$ cat config.mk
export PLATFORM = asap7
export DESIGN_NAME = lut_cfg_loader
export DESIGN_NICKNAME = d
export VERILOG_FILES = /design/src/rtl/lut_cfg_pkg.sv /design/src/rtl/lut_cfg_serializer.sv /design/src/rtl/lut_cfg_loader.sv
export SDC_FILE = /design/constraint.sdc
export NUM_CORES = 1
export LEC_CHECK = 0
export ABC_AREA = 1
export BUFFER_PORTS_ARGS = -buffer_cell BUFx2_ASAP7_75t_R
export CAP_MARGIN = 30
export CORE_MARGIN = 3
export CORE_UTILIZATION = 47
export CORNER = TC
export CTS_CLUSTER_SIZE = 16
export DETAILED_ROUTE_END_ITERATION = 10
export PLACE_DENSITY = 0.69
export SYNTH_ARGS = -nofsm -noshare
export SYNTH_HDL_FRONTEND = slang
export SYNTH_SLANG_ARGS = --single-unit
$ cat constraint.sdc
# times in ps, capacitances in fF
create_clock -name clk -period 259 [get_ports clk]
set_input_delay 12.95 -clock clk [delete_from_list [all_inputs] [get_ports clk]]
set_output_delay 12.95 -clock clk [all_outputs]
set_load 5 [all_outputs]
$ cat src/rtl/lut_cfg_pkg.sv
// Shared state encoding and size helpers for the LUT configuration loader.
// All derived sizes are functions of the loader parameters.
package lut_cfg_pkg;

  typedef enum logic [1:0] {
    IDLE  = 2'd0,
    LOAD  = 2'd1,
    SHIFT = 2'd2,
    DONE  = 2'd3
  } cfg_state_t;

  function automatic int clog2(input int v);
    int r;
    r = 0;
    for (int i = 0; i < 32; i++) begin
      if ((1 << r) < v) r = r + 1;
    end
    return r;
  endfunction

  // Counter width, never narrower than one bit.
  function automatic int cnt_w(input int v);
    return (clog2(v) > 0) ? clog2(v) : 1;
  endfunction

  function automatic int lut_mem_size(input int n_in);
    return 1 << n_in;
  endfunction

  function automatic int loading_cycles(input int n_in, input int cw);
    return lut_mem_size(n_in) / cw;
  endfunction

  function automatic int total_slices(input int n_in, input int cw, input int n_luts);
    return n_luts * loading_cycles(n_in, cw);
  endfunction

  function automatic int slices_per_word(input int ww, input int cw);
    return ww / cw;
  endfunction

  function automatic int num_words(input int n_in, input int cw, input int n_luts, input int ww);
    return (total_slices(n_in, cw, n_luts) + slices_per_word(ww, cw) - 1) / slices_per_word(ww, cw);
  endfunction

endpackage

$ cat src/rtl/lut_cfg_serializer.sv
// Word shift register and slice index: presents the word LSB slice first.
// Load wins over shift so a back-to-back reload never inserts a bubble.
module lut_cfg_serializer
  import lut_cfg_pkg::*;
#(
  parameter int CONFIG_WIDTH = 1,
  parameter int WORD_WIDTH   = 32
) (
  input  logic                    clk,
  input  logic                    rst,
  input  logic                    clr,
  input  logic                    load,
  input  logic                    shift,
  input  logic [WORD_WIDTH-1:0]   word,
  output logic [CONFIG_WIDTH-1:0] slice,
  output logic                    last_slice
);

  localparam int SPW   = slices_per_word(WORD_WIDTH, CONFIG_WIDTH);
  localparam int IDX_W = cnt_w(SPW);

  logic [WORD_WIDTH-1:0] shreg;
  logic [IDX_W-1:0]      slice_idx;

  always_ff @(posedge clk or posedge rst) begin
    if (rst) begin
      shreg     <= '0;
      slice_idx <= '0;
    end else if (load) begin
      shreg     <= word;
      slice_idx <= '0;
    end else if (shift) begin
      shreg     <= shreg >> CONFIG_WIDTH;
      slice_idx <= slice_idx + 1'b1;
    end else if (clr) begin
      slice_idx <= '0;
    end
  end

  assign slice      = shreg[CONFIG_WIDTH-1:0];
  assign last_slice = (slice_idx == IDX_W'(SPW - 1));

endmodule

$ cat src/rtl/lut_cfg_loader.sv
// Streams configuration words into the LUT daisy chain, one slice per enabled
// clock, and flags completion after exactly TOTAL_SLICES enables.
module lut_cfg_loader
  import lut_cfg_pkg::*;
#(
  parameter int LUT_NINPUTS  = 4,
  parameter int CONFIG_WIDTH = 1,
  parameter int NUM_LUTS     = 4,
  parameter int WORD_WIDTH   = 32
) (
  input  logic                    clk,
  input  logic                    rst,
  input  logic                    start,
  input  logic [WORD_WIDTH-1:0]   word_in,
  input  logic                    word_valid,
  output logic                    word_ready,
  output logic                    config_en,
  output logic [CONFIG_WIDTH-1:0] config_data,
  output logic                    busy,
  output logic                    done
);

  localparam int TOTAL = total_slices(LUT_NINPUTS, CONFIG_WIDTH, NUM_LUTS);
  localparam int TOT_W = cnt_w(TOTAL);

  if (WORD_WIDTH % CONFIG_WIDTH != 0) begin : g_bad_width
    $error("WORD_WIDTH must be a multiple of CONFIG_WIDTH");
  end

  cfg_state_t       state;
  logic [TOT_W-1:0] total_cnt;
  logic             last_slice;
  logic             last_total;
  logic             load;
  logic             shift;
  logic             clr;

  assign last_total = (total_cnt == TOT_W'(TOTAL - 1));
  // Ready depends on registered state only; the final word's spare slices are dropped.
  assign word_ready = (state == LOAD) || ((state == SHIFT) && last_slice && !last_total);
  assign load       = word_ready && word_valid;
  assign shift      = (state == SHIFT);
  assign clr        = start && ((state == IDLE) || (state == DONE));

  always_ff @(posedge clk or posedge rst) begin
    if (rst) begin
      state     <= IDLE;
      total_cnt <= '0;
    end else begin
      case (state)
        IDLE, DONE: begin
          if (start) begin
            state     <= LOAD;
            total_cnt <= '0;
          end
        end
        LOAD: begin
          if (word_valid) state <= SHIFT;
        end
        SHIFT: begin
          total_cnt <= total_cnt + 1'b1;
          if (last_total) state <= DONE;
          else if (last_slice && !word_valid) state <= LOAD;
        end
        default: state <= IDLE;
      endcase
    end
  end

  lut_cfg_serializer #(
    .CONFIG_WIDTH(CONFIG_WIDTH),
    .WORD_WIDTH  (WORD_WIDTH)
  ) u_ser (
    .clk       (clk),
    .rst       (rst),
    .clr       (clr),
    .load      (load),
    .shift     (shift),
    .word      (word_in),
    .slice     (config_data),
    .last_slice(last_slice)
  );

  assign config_en = (state == SHIFT);
  assign busy      = (state == LOAD) || (state == SHIFT);
  assign done      = (state == DONE);

endmodule

==> results.sh <==
export IMPL_status="finished with violations"
export IMPL_violations="setup timing"
export IMPL_floorplan_initialDensity_pct=49.2
export IMPL_fin_cells=596
export IMPL_critPathRequiredTime_ps=297
export IMPL_final_layout_size_suffix_gt1_share_pct=37.3
export IMPL_r2r_cells=9
export IMPL_dp_hpwl_um=671
export IMPL_worst_setup_path_type="flop to flop"
export IMPL_drt_pass1_iterations=2
export IMPL_use_m2_pct=11.7
export IMPL_clk_pin_slew_worst_paths_ps=47
export IMPL_layout_min_cycle_time_ps=282
export IMPL_busiest_layer="M2"
export IMPL_yosysWarnings=1
export IMPL_synth_ff_type="DFFASRHQNx1"
export IMPL_synthesis_area_um2=45.4
export IMPL_skew_ps=7.07
export IMPL_grt_total_usage_pct=5.10
export IMPL_grt_pass1_wl_um=1690
export IMPL_ctsRootBufferMaster="BUFx2"
export IMPL_end_kind="flop"
export IMPL_core_area_um2=92.4
export IMPL_netlist_top_cells_count="NAND2x1 (46), DFFASRHQNx1 (45), INVx1 (45)"
export IMPL_dieArea_um2=251
export IMPL_die_h_um=15.8
export IMPL_cp_arrival_ps=321
export IMPL_place_gp_congestion=0.520
export IMPL_p_leak_nw=47.5
export IMPL_area_growth_pct=40.0
export IMPL_routedLengthm2_um=396
export IMPL_rows=35
export IMPL_finalMaxSlewViolations=0
export IMPL_crit_path_max_fanout=5
export IMPL_synth_cells=337
export IMPL_grt_use_m4_pct=1.74
export IMPL_wl_m4_um=94
export IMPL_first_iter_violations=41
export IMPL_hold_class="primary input to flop"
export IMPL_placed_cells=498
export IMPL_grt_util_m3_pct=9.70
export IMPL_grt_max_degree=46
export IMPL_cts_sink_count=45
export IMPL_synth_top_area_cell="DFFASRHQNx1"
export IMPL_yosysMostFrequentCell="NAND2x1"
export IMPL_gr_total_overflow=0
export IMPL_critPathLaunchType="flop"
export IMPL_avgSynthCellArea_um2=0.135
export IMPL_diodes=0
export IMPL_routed_via_density=6.09
export IMPL_ys_seq_elements=45
export IMPL_min_path_cells=4
export IMPL_routedWlPerCell_um=1.73
export IMPL_synth_top_cell_area_share_pct=37.6
export IMPL_vias=3628
export IMPL_yosys_top_cells_area="DFFASRHQNx1 (38%), NOR3x1 (11%), OAI21x1 (9.5%), NAND2x1 (8.9%), AOI21x1 (8.5%)"
export IMPL_die_x_um=15.8
export IMPL_yosysSeqAreaShare_pct=37.6
export IMPL_io_buffers=40
export IMPL_cts_tree="built"
export IMPL_drc_errors=0
export IMPL_slew_headroom_pct=34.1
export IMPL_max_cap_violations=0
export IMPL_cts_max_level=2
export IMPL_routed_wl_um=1030
export IMPL_clk_path_buf_depth=2
export IMPL_grt_setup_unrepaired="yes"
export IMPL_numCtsBuffers=5
export IMPL_fin_ws_ps=-23.3
export IMPL_nNetsFinal=561
export IMPL_setup_violations=42
export IMPL_antenna_left=0
export IMPL_totalPowerFinal_w=0.00144
export IMPL_grt_pass1_vias=3441
export IMPL_insertion_delay_ps=58
export IMPL_post_route_period_util_pct=109
export IMPL_fmax_mhz=3540
export IMPL_p_per_area_nw_per_um2=22700
export IMPL_tightest_slew_ps=211
export IMPL_final_hold_violation_count=0
export IMPL_irDropWorstVdd_mv=9.25
export IMPL_async_flop_share_pct=100
export IMPL_ys_types=24
export IMPL_dpl_worst_slack_ps=-1.28
export IMPL_io_pins=41
export IMPL_fin_util_pct=68.8
export IMPL_wl_m3_um=493
[per-layer routing]
metal / vias to the layer above / part of all wire, %
M1: 1420 / -
M7: - / 0
M3: 192 / 48
M6: 0 / 0
M2: 1991 / 38
M4: 25 / 9.1
M5: 0 / 4.6
[per-stage QoR]
step                instance area [um^2]  hold slack, ps  TNS (ps)
floorplan                           47.5            20.1      -590
detailed placement                  53.7            38.1     -4.11
finish                              63.6            3.01      -495
global placement                    53.7            37.6         0
CTS                                 61.9            1.45      -414
global route                        63.6           0.996      -885
[cell families after synthesis]
group / count (synthesis) / share of synthesized area, %
AND/OR/NAND/NOR: 128 / 30.1
AO/OA/AOI/OAI: 85 / 21.6
buffers and inverters: 74 / 9.28
flip-flops: 45 / 37.6
XOR/XNOR: 4 / 1.41
other: 1 / 0.0963
[cell usage in the layout, fill, tap and decap left out]
cell	n
NOR2x2	3
OA21x2	3
OAI22x1	3
XNOR2x2	1
INVx2	7
AO21x1	6
AO32x1	2
BUFx2	108
INVx3	2
TIEHIx1	45
BUFx4f	1
NOR3x2	4
INVx4	2
AOI21x1	33
BUFx4	1
XOR2x2	3
BUFx8	1
AO22x1	1
BUFx10	1
OAI21x1	37
BUFx12f	6
BUFx5	1
DFFASRHQNx1	45
INVx1	41
NOR3x1	28
AND3x1	32
NAND3x1	1
AND2x2	4
NOR2x1	10
BUFx3	33
NAND2x1	46
BUFx6f	15
[cell type report]
| class | instances | area [um^2] |
|---|---|---|
| inverters | 50 | 2.36 |
| tie cells | 45 | 1.97 |
| clock inverters | 2 | 0.160 |
| repair buffers | 161 | 14.7 |
| well taps | 70 | 2.04 |
| flip-flops and latches | 45 | 17.1 |
| clock buffers | 6 | 0.539 |
| multi-input cells | 217 | 24.7 |
| fillers | 485 | 28.8 |
[critical path: stages (launching register included)]
cell	delay, ps
DFFASRHQNx1	74
NOR2x1	26
NAND2x1	14
NOR2x1	16
NAND2x1	15
AOI21x1	23
BUFx3	28
BUFx6f	23
NOR3x1	19
OAI21x1	18
[registers in the layout, summed over array words and instances, names as in the netlist]
name	count
total_cnt	6
u_ser.slice_idx	5
u_ser.shreg	32
state	2
[path summary, 6_finish.rpt]
path | startpoint | to | slack, ps
max | total_cnt[1]$_DFFE_PP0P_ | u_ser.shreg[22]$_DFFE_PP0P_ | -23
min | word_in[31] | u_ser.shreg[31]$_DFFE_PP0P_ | 3
max reg2reg | total_cnt[1]$_DFFE_PP0P_ | u_ser.shreg[22]$_DFFE_PP0P_ | -23
min reg2reg | u_ser.shreg[25]$_DFFE_PP0P_ | u_ser.shreg[25]$_DFFE_PP0P_ | 69
max in group asynchronous | rst | u_ser.slice_idx[3]$_DFFE_PP0P_ | 197
min in group asynchronous | rst | u_ser.shreg[13]$_DFFE_PP0P_ | 14
[power breakdown]
part	total [W]	switching, W	internal [W]
registers	0.000358	0.0000335	0.000324
clock network	0.000109	0.0000724	0.0000363
logic	0.000978	0.000555	0.000423
total	0.00144	0.000661	0.000784
[timing repair]
| item | in CTS | in global routing |
|---|---|---|
| resized for setup | 40 | 14 |
| hold buffers | 66 | 0 |
| endpoints found under the setup margin | 37 | 43 |
| setup buffers | 11 | 11 |
| hold endpoints to repair | 39 | 0 |
| cloned | 4 | 1 |
| pin swaps | 22 | 9 |
(Power assumes the default switching activity.)
